File: src/rtl/intersection_scheduler.sv
// Four-phase traffic signal scheduler: ALLRED -> GREEN -> YELLOW with demand-driven phase selection.
// Optional emergency preemption is compiled in only when EMERGENCY_PREEMPT_EN is defined.
module intersection_scheduler #(
  parameter int MIN_GREEN = 5,
  parameter int MAX_GREEN = 15,
  parameter int YELLOW_T  = 3,
  parameter int ALLRED_T  = 1
) (
  input  logic       Clk,
  input  logic       reset,
  input  logic [3:0] req,
  input  logic       emg_req,
  input  logic [1:0] emg_dir,
  output logic [3:0] green,
  output logic [3:0] yellow,
  output logic       all_red,
  output logic       emg_active
);

  typedef enum logic [1:0] {
    ALLRED = 2'd0,
    GREEN  = 2'd1,
    YELLOW = 2'd2
  } state_t;

  state_t     state;
  logic [7:0] cnt;
  logic [3:0] pending;
  logic [1:0] ptr;
  logic [1:0] cur;

  function automatic logic [3:0] phase_mask(input logic [1:0] p);
    return 4'b0001 << p;
  endfunction

  // True once the dwell counter covers `limit` cycles in the current state.
  function automatic logic reached(input logic [7:0] c, input int limit);
    return ({1'b0, c} + 9'd1) >= 9'(limit);
  endfunction

  // Cyclic priority search starting at `start`; returns {found, phase}.
  function automatic logic [2:0] first_pending(input logic [3:0] p, input logic [1:0] start);
    logic [2:0] hit;
    logic [1:0] idx;
    hit = 3'b000;
    for (int k = 3; k >= 0; k--) begin
      idx = start + 2'(k);
      if (p[idx]) hit = {1'b1, idx};
    end
    return hit;
  endfunction

  logic       emg;
  logic [1:0] edir;

`ifdef EMERGENCY_PREEMPT_EN
  assign emg  = emg_req;
  assign edir = emg_dir;
`else
  logic unused_emg;
  assign emg        = 1'b0;
  assign edir       = 2'd0;
  assign unused_emg = ^{emg_req, emg_dir};
`endif

  logic [2:0] search;
  logic       grant_vld;
  logic [1:0] grant_ph;
  logic       others_pend;
  logic       ext_ok;
  logic       go_yellow;
  logic [7:0] cnt_inc;

  assign search      = first_pending(pending, ptr);
  assign grant_vld   = emg | search[2];
  assign grant_ph    = emg ? edir : search[1:0];
  assign others_pend = |(pending & ~phase_mask(cur));
  assign ext_ok      = ~req[cur] | reached(cnt, MAX_GREEN);
  assign cnt_inc     = (cnt == 8'hFF) ? cnt : cnt + 8'd1;

  // Preemption overrides the minimum-green rule; otherwise leave only when another phase waits.
  assign go_yellow = emg ? (cur != edir)
                         : (reached(cnt, MIN_GREEN) && others_pend && ext_ok);

  always_ff @(posedge Clk) begin
    if (reset) begin
      state      <= ALLRED;
      cnt        <= 8'd0;
      pending    <= 4'd0;
      ptr        <= 2'd0;
      cur        <= 2'd0;
      green      <= 4'd0;
      yellow     <= 4'd0;
      all_red    <= 1'b1;
      emg_active <= 1'b0;
    end else begin
      cnt     <= cnt_inc;
      pending <= pending | req;
      case (state)
        ALLRED: begin
          if (reached(cnt, ALLRED_T) && grant_vld) begin
            state      <= GREEN;
            cnt        <= 8'd0;
            cur        <= grant_ph;
            pending    <= (pending | req) & ~phase_mask(grant_ph);
            green      <= phase_mask(grant_ph);
            all_red    <= 1'b0;
            emg_active <= emg;
          end
        end
        GREEN: begin
          if (go_yellow) begin
            state      <= YELLOW;
            cnt        <= 8'd0;
            green      <= 4'd0;
            yellow     <= phase_mask(cur);
            emg_active <= 1'b0;
          end else begin
            emg_active <= emg;
          end
        end
        YELLOW: begin
          if (reached(cnt, YELLOW_T)) begin
            state   <= ALLRED;
            cnt     <= 8'd0;
            ptr     <= cur + 2'd1;
            yellow  <= 4'd0;
            all_red <= 1'b1;
          end
        end
        default: begin
          state      <= ALLRED;
          cnt        <= 8'd0;
          green      <= 4'd0;
          yellow     <= 4'd0;
          all_red    <= 1'b1;
          emg_active <= 1'b0;
        end
      endcase
    end
  end

endmodule

File: config.mk
export PLATFORM = asap7
export DESIGN_NAME = intersection_scheduler
export DESIGN_NICKNAME = d
export VERILOG_FILES = /design/src/rtl/intersection_scheduler.sv
export SDC_FILE = /design/constraint.sdc
export NUM_CORES = 1
export LEC_CHECK = 0
export BUFFER_PORTS_ARGS = -buffer_cell BUFx2_ASAP7_75t_R
export CAP_MARGIN = 20
export CELL_PAD_IN_SITES_DETAIL_PLACEMENT = 1
export CELL_PAD_IN_SITES_GLOBAL_PLACEMENT = 1
export CORE_MARGIN = 1
export CORE_UTILIZATION = 40
export CORNER = BC
export CTS_BUF_LIST = BUFx4_ASAP7_75t_R
export CTS_CLUSTER_SIZE = 20
export DETAILED_ROUTE_END_ITERATION = 8
export MAX_ROUTING_LAYER = M5
export PLACE_DENSITY_LB_ADDON = 0.1
export REMOVE_ABC_BUFFERS = 1
export SYNTH_ARGS = -nofsm -noshare
export SYNTH_HDL_FRONTEND = slang
export SYNTH_SLANG_ARGS = --single-unit
File: constraint.sdc
# times in ps, capacitances in fF
create_clock -name Clk -period 285 [get_ports Clk]
set_clock_uncertainty 20 [all_clocks]
set_input_delay 28.5 -clock Clk [delete_from_list [all_inputs] [get_ports Clk]]
set_output_delay 28.5 -clock Clk [all_outputs]
set_load 2 [all_outputs]
======== Yosys cells after proc, flatten, opt, wreduce, memory -nomap -nowiden ========
Cells that the tools add are included.
storage, ports and cells
  output and inout port bits .............. 10
  logic and storage cells ................. 89
  register bits ........................... 28
  input port bits ......................... 9
cells by class
  order comparisons ....................... 9
  reduce and logical (&&, ||, !) cells .... 12
  shift-type cells ........................ 2
  add/sub/neg operators ................... 6
  multiplexer cells ....................... 35
  bitwise operators ....................... 10
  equal/unequal tests ..................... 6
operators by type and width
  cell                                                                           number
  8-bit 2-to-1 mux                                                               4
  4-bit 2-to-1 mux                                                               6
  4-bit case mux with 3 select lines                                             2
  8-bit case mux with 3 select lines                                             1
  2-bit by 3-bit less-than comparator with 1-bit output (second input constant)  5
  3-bit 2-to-1 mux                                                               4
  3-bit AND reduction                                                            4
  1-bit binary-select mux with 2-bit select                                      5
  8-bit by 1-bit adder with 9-bit output (second input constant)                 1
  9-bit by 1-bit >= comparator with 1-bit output (second input constant)         1
  9-bit by 2-bit >= comparator with 1-bit output (second input constant)         1
  9-bit by 3-bit >= comparator with 1-bit output (second input constant)         1
  9-bit by 4-bit >= comparator with 1-bit output (second input constant)         1
  8-bit by 1-bit adder with 8-bit output (second input constant)                 1
  4-bit AND                                                                      2
  8-bit equality test (second input constant)                                    1
  4-bit NOT                                                                      2
  1-bit by 2-bit << shifter with 4-bit output (first input constant)             2
  1-bit 2-to-1 mux                                                               7
  2-bit 2-to-1 mux                                                               3
  2-bit inequality test (second input constant)                                  3
  2-bit case mux with 3 select lines                                             1
  2-bit AND reduction                                                            3
  2-bit by 1-bit adder with 2-bit output (second input constant)                 2
  11 further kinds                                                               17

======== Logic depth before layout (Yosys ltp) ========
Gate-level depths: netlist of the first run.
  depth after elaboration ................. 12
  gate-level depth with buffers ........... 7
  depth with buffers taken out ............ 6

======== Worst setup path before layout of the first run ========
No wires, ideal clock.
  kind .................................... reg-to-reg
  start ................................... reg pending[2]
  end ..................................... reg cnt[6]
  clock period less this slack ............ 238.0 ps
  arrival ................................. 207.0 ps
  slack ................................... 47.0 ps
  path buffers ............................ 0
  setup time .............................. 10.9 ps
  stages on the path, launching flop included .. 7
  required time ........................... 254.1 ps
  path through ............................ DFFHQNx1 > AND3x1 > AO32x1 > AOI211x1 > AO21x2 > AOI221x1 > OA211x2
between the ends
  word-level cells in the longest chain between the ends .. 9
  elaborated cells between the ends (all ways) .. 20
  classes of those cells .................. mux (15); bitwise (1); reduce/logical (4)
RTL lines
  what                                       line  text
  from (decl)                                28    logic [3:0] pending;
  from (signal assigned)                     98    pending <= pending | req;
  from (signal assigned)                     105   pending <= (pending | req) & ~phase_mask(grant_ph);
  1-bit binary-select mux with 2-bit select  48    if (p[idx]) hit = {1'b1, idx};
  1-bit 2-to-1 mux (implied by the code)     48
  3-bit 2-to-1 mux (4 in a row)              48
  1-bit logical AND                          101   if (reached(cnt, ALLRED_T) && grant_vld) begin
  8-bit 2-to-1 mux                           101
  8-bit case mux with 3 select lines (*)     99    case (state)
  to (signal assigned)                       97    cnt <= cnt_inc;
  to (decl)                                  27    logic [7:0] cnt;
Mark *: on every way between the ends. The rest lies on a longest branch, timed or not. The select of a mux whose other input is x is not followed.
A chain may end at the register's enable or synchronous reset.

======== Worst setup path in the final report of the first run ========
  start ................................... reg cur[1]
  end ..................................... reg cnt[6]
between the ends
  word-level cells in the longest chain between the ends .. 8
  elaborated cells between the ends (all ways) .. 12
  classes of those cells .................. shift (1); mux (4); bitwise (4); reduce/logical (3)
RTL lines
  what                                         line  text
  from (decl)                                  30    logic [1:0] cur;
  from (signal assigned)                       104   cur <= grant_ph;
  1-bit by 2-bit << shifter with 4-bit output  33    return 4'b0001 << p;
  4-bit NOT                                    77    assign others_pend = |(pending & ~phase_mask(cur));
  4-bit AND                                    77
  4-bit OR reduction                           77
  1-bit logical AND                            83    : (reached(cnt, MIN_GREEN) && others_pend && ext_ok);
  1-bit logical AND (*)                        83
  8-bit 2-to-1 mux (*)                         112   if (go_yellow) begin
  8-bit case mux with 3 select lines (*)       99
Marked as above.

==> impl_metrics.ini, run 1 <==
[final_layout]
nets = 202
area_delta_synth_final_pct = 16.5
fillers = 363
num_antenna_cells = 0
drive_above_1_share_pct = 33.3

[clock_network]
clock_path_buffers = 2
clkTransAtPathRegs_ps = 22
cts_root_buffer = BUFx4
cts_made_buffers = 3
cts_setup_buffers = 0
clkLatencyLatePin_ps = 41
clock-sinks = 27
cts_tree = built
h-tree-depth = 1

[grt]
grt-ovfl-total = 0
grt.total_usage_pct = 8.05
grt_pass1_wl_um = 687
grt_max_degree = 16
grt_pass1_vias = 1507

[floorplan]
row_count = 26
die-area_um2 = 85.0
core_area_um2 = 50.4
die_w_um = 9.22
io_pins = 19
die_height_um = 9.22
start_util_pct = 41.4

[routing]
viasPerCell = 6.28
ant_nets = 0
drcViolationCount = 0
drtIter0Drc = 31
firstDrtPassIters = 2
via_count = 1533
route.m3.wl_um = 205
m2_length_um = 183
wl_per_cell_um = 1.69
route.m4.wl_um = 13
routed_wl_um = 412

[synth]
syn_inst = 166
syn_area_um2 = 20.8
ys_ff_latch = 27
ys_top_cells_by_count = 27 x DFFHQNx1, 24 x INVx1, 15 x NAND2x1
synth_top_cell_area_share_pct = 37.8
synth_cell_types = 30
seq_area_frac_synth_pct = 37.8
avgSynthCellArea_um2 = 0.126
synth_area_leaders = DFFHQNx1 38%, NAND2x1 6.3%, AO21x1 5.0%, INVx1 5.0%, OA211x2 5.0%
synth.most_common_cell = DFFHQNx1
ys_warn_count = 1
synth_flop_cell = DFFHQNx1
async_flop_share_pct = 0
synth_area_leader_cell = DFFHQNx1

[setup_path]
end_kind = flip-flop
worstPathRequired_ps = 306
regToRegSetupSlack_ps = 35
crit_type = flip-flop to flip-flop
worstSetupStartpointType = flip-flop
critPathMaxFanout = 10
critPathArrivalTime_ps = 271

[sta]
finalCritPeriodShare_pct = 87.6
relSlewSlack_pct = 79.2
grt_setup_unrepaired = no
period_needed_ps = 250
max_freq_ghz = 4.00
slew_viol_final = 0
hold_viol = 0
setup_viol = 0
setup_tns_ps = 0
worst_pin_slew_ps = 66.5
fin_ws_ps = 35.3

[placed_design]
hpwlAfterDp_um = 320
pre_cts_slack_ps = 28.3
port_buffers = 14
place.gp.congestion = 0.514

[flow_run]
maxCapViolations = 0

[power]
power.density_mw_per_mm2 = 14500
vdd_drop_max_v = 0.00361
leakage_nw = 14.2
power_mw = 0.351

[run_status]
outcome = finished clean

[hold_path]
min_path_type = primary input to flip-flop
[repair_timing]
| item | in CTS | in global routing |
|---|---|---|
| resized for setup | 0 | 0 |
| hold endpoints to repair | 12 | 0 |
| hold buffers | 10 | 0 |
[path summary, 6_finish.rpt]
| path | startpoint | to | depth (start not counted) |
|---|---|---|---|
| max reg2reg | cur[1]$_SDFFE_PP0P_ | cnt[6]$_SDFF_PP0_ | 6 |
| min | reset | cur[0]$_SDFFE_PP0P_ | 4 |
| max | cur[1]$_SDFFE_PP0P_ | cnt[6]$_SDFF_PP0_ | 6 |
| min reg2reg | green[2]$_SDFFE_PP0P_ | green[2]$_SDFFE_PP0P_ | 2 |
[worst max-delay path, cell delays in order, from the launching register on]
cell	delay (ps)
DFFHQNx1	66
INVx1	19
AND5x1	25
AOI211x1	17
AO21x2	22
AOI221x1	32
OA211x2	45
[metrics by stage]
step | hold slack (ps) | instances | cell area, um2 | utilization, %
6_report | 4.06 | 244 | 24.3 | 48.2
5_1_grt | 3.77 | 244 | 24.3 | 48.2
4_1_cts | 3.17 | 244 | 24.3 | 48.2
3_5_place_dp | 25.3 | 230 | 23.2 | 46.0
3_3_place_gp | 25.1 | 230 | 23.2 | 46.0
2_1_floorplan | 3.23 | 160 | 20.3 | -
[layer usage]
layer	GRT usage, %	part of all wire (%)
M5	1.54	2.2
M4	1.09	3.2
M2	14.7	44
M3	12.5	50
M6	-	0
M7	-	0
[cell usage in the layout, fill, tap and decap left out]
cell      Yosys  routed
AOI21x1       6       6
OR4x1         3       3
AND3x1        6       6
TIELOx1       1       1
DFFHQNx1     27      27
NAND3x1       1       1
NAND2x1      15      15
INVx2         2       3
OA21x2        8       8
AOI211x1      5       5
AOI221x1      1       1
BUFx2         3      24
BUFx3         2       4
AO21x1       12      12
AND2x2        6       6
AND5x1        2       2
AO222x2       1       1
AO21x2        1       1
AND2x4        1       1
AO221x1       2       2
NOR2x1        5       5
OR3x1        10      10
AND4x1        4       4
XOR2x2        3       3
AO32x1        2       2
OA211x2       9       9
INVx1        24      24
OAI21x1       2       2
OR2x2         1       1
BUFx4         0       3
[flip-flops by register name (all words and copies together), names as in the netlist]
signal,cells
cur,2
ptr,2
cnt,8
all_red,1
yellow,4
pending,4
green,4
state,2
[area by class of cell]
| class | instances | area, um2 | area share (%) |
|---|---|---|---|
| Tap cell | 52 | 1.52 | 6.24 |
| Timing Repair Buffer | 28 | 2.10 | 8.64 |
| Inverter | 26 | 1.17 | 4.80 |
| Clock inverter | 1 | 0.0583 | 0.240 |
| Tie cell | 1 | 0.0437 | 0.180 |
| Multi-Input combinational cell | 106 | 11.2 | 46.2 |
| Sequential cell | 27 | 7.87 | 32.4 |
| Clock buffer | 3 | 0.306 | 1.26 |
[report_power, final]
part	switching (mW)	internal, mW
clock network	0.0448	0.0268
logic	0.0526	0.0501
registers	0.0172	0.160
[cells by family after synthesis]
kind of cell	count (synthesis)	synth area share [%]
and+or+nand+nor	54	24.1
other	1	0.210
AOI/OAI and AO/OA	49	27.5
DFF	27	37.8
xor gates and xnor gates	3	2.31
buffers and inverters	32	8.18
(Power assumes the default switching activity.)
==> run 2: changes to the inputs <==
Settings changed: RECOVER_POWER set to 100.
==> run 2 against run 1 <==
Effect of this change:
- first-iteration DRC count unchanged
- final cell count unchanged
- worst hold slack unchanged
- sequential power about the same
- critical path depth unchanged
- critical endpoint unchanged
- largest cell class unchanged
==> impl_metrics.ini, run 2 (synthesis results as in run 1) <==
[final_layout]
ff_latch_area_um2 = 7.87
final_common_cell = DFFHQNx1
multi_input_area_um2 = 11.2
largest_reg_flops = 8
drive_above_1_share_pct = 33.3
fillers = 364
layout_common_cells = 27 x DFFHQNx1, 25 x BUFx2, 24 x INVx1
fin_area_um2 = 24.3
num_antenna_cells = 0
area_delta_synth_final_pct = 16.4
regMostFlops = cnt
nets = 202

[setup_path]
critPathMaxFanout = 10
crit_path_cell_trace = INVx1 > AND5x1 > AOI211x1 > AO21x2 > AOI221x1 > OA211x2
worstSetupStartpointType = flip-flop
cp_slowest_cell = DFFHQNx1
crit_type = flip-flop to flip-flop
cpPeakStageDelay_ps = 66
critPathArrivalTime_ps = 271
end_kind = flip-flop
worstPathRequired_ps = 306

[sta]
period_needed_ps = 249
setup_tns_ps = 0
grt_setup_unrepaired = no
hold_viol = 0
max_freq_ghz = 4.01
finalCritPeriodShare_pct = 87.5
relSlewSlack_pct = 79.2
slew_viol_final = 0
worst_pin_slew_ps = 66.5
setup_viol = 0

[routing]
wl_per_cell_um = 1.69
route.m4.wl_um = 13
route.m3.wl_um = 205
via_count = 1533
firstDrtPassIters = 2
drtIter0Drc = 31
drcViolationCount = 0
m2_length_um = 183
ant_nets = 0
routed_wl_um = 412
viasPerCell = 6.28

[grt]
grt_max_degree = 16
grt_pass1_wl_um = 687
grt-ovfl-total = 0
grt_pass1_vias = 1507
grt.total_usage_pct = 8.05

[clock_network]
postCtsHoldBufs = 10
ctsResizeCount = 0
clkLatencyLatePin_ps = 41
cts_tree = built
cts_made_buffers = 3
cts_setup_buffers = 0
clkTransAtPathRegs_ps = 22
clock_path_buffers = 2
h-tree-depth = 1
clock-sinks = 27
cts_root_buffer = BUFx4

[floorplan]
die_height_um = 9.22
io_pins = 19
core_area_um2 = 50.4
start_util_pct = 41.4
die_w_um = 9.22
die-area_um2 = 85.0
row_count = 26

[placed_design]
hpwlAfterDp_um = 320
dpl_cell_area_um2 = 23.2
port_buffers = 14
place.gp.congestion = 0.514

[power]
power_mw = 0.351
leakage_nw = 14.2
vdd_drop_max_v = 0.00361
power.density_mw_per_mm2 = 14500

[flow_run]
maxCapViolations = 0

[run_status]
outcome = finished clean

[hold_path]
min_path_type = primary input to flip-flop
-- run 2: cell types whose count changed in the layout (fill, tap and decap cells not counted) --
cell,change
BUFx2,+1
BUFx3,-1
-- run 2: area by class of cell --
cell class              instances  share of cell area [%]
multi-input cells             106                    46.2
flip-flops and latches         27                    32.4
repair buffers                 28                    8.59
well taps                      52                    6.25
inverters                      26                    4.80
clock buffers                   3                    1.26
clock inverters                 1                   0.240
tie cells                       1                   0.180
-- run 2: critical path: cells and delay by family, from the launching register on --
kind,cells,cell delay [ps]
AOI/OAI and AO/OA,4,116
buffers and inverters,1,19
DFF,1,66
and+or+nand+nor,1,25
-- run 2: path summary, 6_finish.rpt --
check / start / to / slack, ps / depth (start not counted)
setup / recovery: cur[1]$_SDFFE_PP0P_ / cnt[6]$_SDFF_PP0_ / 36 / 6
hold / removal: reset / cur[0]$_SDFFE_PP0P_ / 4 / 4
setup reg to reg: cur[1]$_SDFFE_PP0P_ / cnt[6]$_SDFF_PP0_ / 36 / 6
hold reg to reg: green[2]$_SDFFE_PP0P_ / green[2]$_SDFFE_PP0P_ / 26 / 2
-- run 2: metrics by stage --
stage	setup slack, ps	instances	hold WS (ps)	util [%]
2_1_floorplan	38.7	160	3.23	-
3_3_place_gp	32.7	230	25.1	46.0
3_5_place_dp	28.3	230	25.3	46.0
4_1_cts	33.2	244	3.17	48.2
5_1_grt	26.2	244	3.77	48.1
6_report	35.6	244	4.06	48.1
-- run 2: routing by layer --
layer  track usage [%]  up-vias  share of wire, %
M1                   -      628                 -
M2                14.7      855                44
M3                12.5       39                50
M4                1.09       11               3.2
M5                1.54        0               2.2
M6                   -        0                 0
M7                   -        -                 0
-- run 2: power breakdown --
group,switching [mW],internal (mW),leakage [nW]
registers,0.0172,0.160,4.38
clock network,0.0448,0.0268,0.261
logic,0.0526,0.0498,9.54
==> run 3: changes to the inputs <==
Settings changed: CORE_UTILIZATION 40 to 47, HOLD_SLACK_MARGIN set to 12.0.
==> run 3 against run 2 <==
Effect of this change:
- first-iteration DRC count down 6.5%
- critical path depth is 1 higher
- register-to-register slack got worse by 7 ps
- flip-flop and latch count unchanged
- sequential power about the same
- clock power rose by 6.7%
- design area rose by 0.78%
- routed wire length shrank 1.9%
- sequential share of layout area fell by 0.25 points
- critical endpoint is now cnt[1]$_SDFF_PP0_
==> impl_metrics.ini, run 3 (synthesis results as in run 1) <==
[run_status]
outcome = finished clean

[power]
vdd_drop_max_v = 0.00264
power.density_mw_per_mm2 = 14600
p_seq_share_pct = 49.9
switching_power_mw = 0.112
clockPowerShare_pct = 21.5
p_int_mw = 0.244
p_comb_share_pct = 28.6
sw_frac_of_total_pct = 31.5
leakage_nw = 14.3

[routing]
wl_per_cell_um = 1.66
ant_nets = 0
viasPerCell = 6.39
drtIter0Drc = 29
via_count = 1559
drcViolationCount = 0
routed_wl_um = 404
firstDrtPassIters = 3

[sta]
grt_setup_unrepaired = no
worst_pin_slew_ps = 59.7
period_needed_ps = 256
max_freq_ghz = 3.90
setup_viol = 0
setup_tns_ps = 0
slew_viol_final = 0
worst_hold_slack_ps = 20.0
hold_viol = 0
finalCritPeriodShare_pct = 90.0
relSlewSlack_pct = 81.4

[grt]
grt.total_usage_pct = 8.94
grt_max_degree = 15
grt_pass1_vias = 1500
grt-ovfl-total = 0
grt_pass1_wl_um = 684

[final_layout]
area_delta_synth_final_pct = 17.3
ff_latch_area_um2 = 7.87
largest_reg_flops = 8
final_common_cell = BUFx2
layout_common_cells = 30 x BUFx2, 27 x DFFHQNx1, 24 x INVx1
regMostFlops = cnt
final_cells = 244
fillers = 341
multi_input_area_um2 = 11.2
drive_above_1_share_pct = 34.2
num_antenna_cells = 0
nets = 206

[setup_path]
end_kind = flip-flop
crit_path_cell_trace = INVx1 > AND5x1 > AOI211x1 > AO21x1 > AOI221x1 > BUFx2 > AND3x1
cp_slowest_cell = DFFHQNx1
worstSetupStartpointType = flip-flop
crit_type = flip-flop to flip-flop
critPathArrivalTime_ps = 270
critPathMaxFanout = 9
reg2reg_depth = 7
worstPathRequired_ps = 299
cpPeakStageDelay_ps = 61

[clock_network]
clock-sinks = 27
h-tree-depth = 1
cts_made_buffers = 3
clock_path_buffers = 2
clkTransAtPathRegs_ps = 21
cts_root_buffer = BUFx4
cts_tree = built
clkLatencyLatePin_ps = 40

[floorplan]
die_height_um = 8.66
core_area_um2 = 42.7
start_util_pct = 48.8
row_count = 24
die_w_um = 8.66
io_pins = 19
die-area_um2 = 75.0

[placed_design]
dpl.cell_count = 225
place.gp.congestion = 0.503
port_buffers = 14
hpwlAfterDp_um = 311

[hold_path]
hold_depth = 6
min_path_type = primary input to flip-flop

[flow_run]
maxCapViolations = 0
run 3: cell types whose count changed in the layout (fill, tap and decap cells not counted), sizes merged:
cell  before  now
BUF       31   36
INV       27   26
run 3: timing repair:
| action | 4_1_cts | 5_1_grt |
|---|---|---|
| setup buffers | 0 | 0 |
| resized for setup | 0 | 0 |
| endpoints found under the hold margin | 13 | 0 |
| hold buffers | 15 | 0 |
run 3: worst paths after layout:
check                        startpoint                     to  slack, ps
setup / recovery    cur[1]$_SDFFE_PP0P_      cnt[1]$_SDFF_PP0_         29
hold / removal                   req[0]  pending[0]$_SDFF_PP0_         20
setup reg to reg    cur[1]$_SDFFE_PP0P_      cnt[1]$_SDFF_PP0_         29
hold reg to reg   green[1]$_SDFFE_PP0P_  green[1]$_SDFFE_PP0P_         26
run 3: power groups by stage:
stage	clock (mW)	combinational [mW]	sequential, mW
3_5_place_dp	0	0.0973	0.184
5_1_grt	0.0806	0.107	0.179
3_3_place_gp	0	0.0957	0.183
4_1_cts	0.0777	0.103	0.178
2_1_floorplan	0	0.0756	0.183
6_report	0.0764	0.102	0.178
run 3: area by class of cell:
cell class | count | area share [%]
clock buffers | 4 | 1.67
inverters | 26 | 4.77
multi-input cells | 106 | 45.8
flip-flops and latches | 27 | 32.2
well taps | 48 | 5.72
tie cells | 1 | 0.179
repair buffers | 32 | 9.65
run 3: per-stage QoR:
step | power [mW] | instance area (um2) | worst slack (ps) | util [%]
2_1_floorplan | 0.258 | 20.3 | 38.7 | -
3_3_place_gp | 0.279 | 23.0 | 36.3 | 53.9
3_5_place_dp | 0.281 | 23.0 | 33.8 | 53.9
4_1_cts | 0.358 | 24.5 | 36.8 | 57.4
5_1_grt | 0.366 | 24.5 | 20.5 | 57.3
6_report | 0.356 | 24.5 | 28.6 | 57.3
run 3: per-layer routing:
layer,up-vias,wire (um),global-route usage [%],part of all wire (%)
M2,869,166,15.5,41
M4,10,22,1.58,5.4
M7,-,0,-,0
M1,636,-,-,-
M6,0,0,-,0
M5,0,6,1.48,1.5
M3,44,208,14.5,51
run 3: worst max-delay path: cells and delay by family (launching register included):
kind,cells,cell delay (ps)
AOI/OAI and AO/OA,3,70
buffers and inverters,2,45
DFF,1,61
and+or+nand+nor,2,52
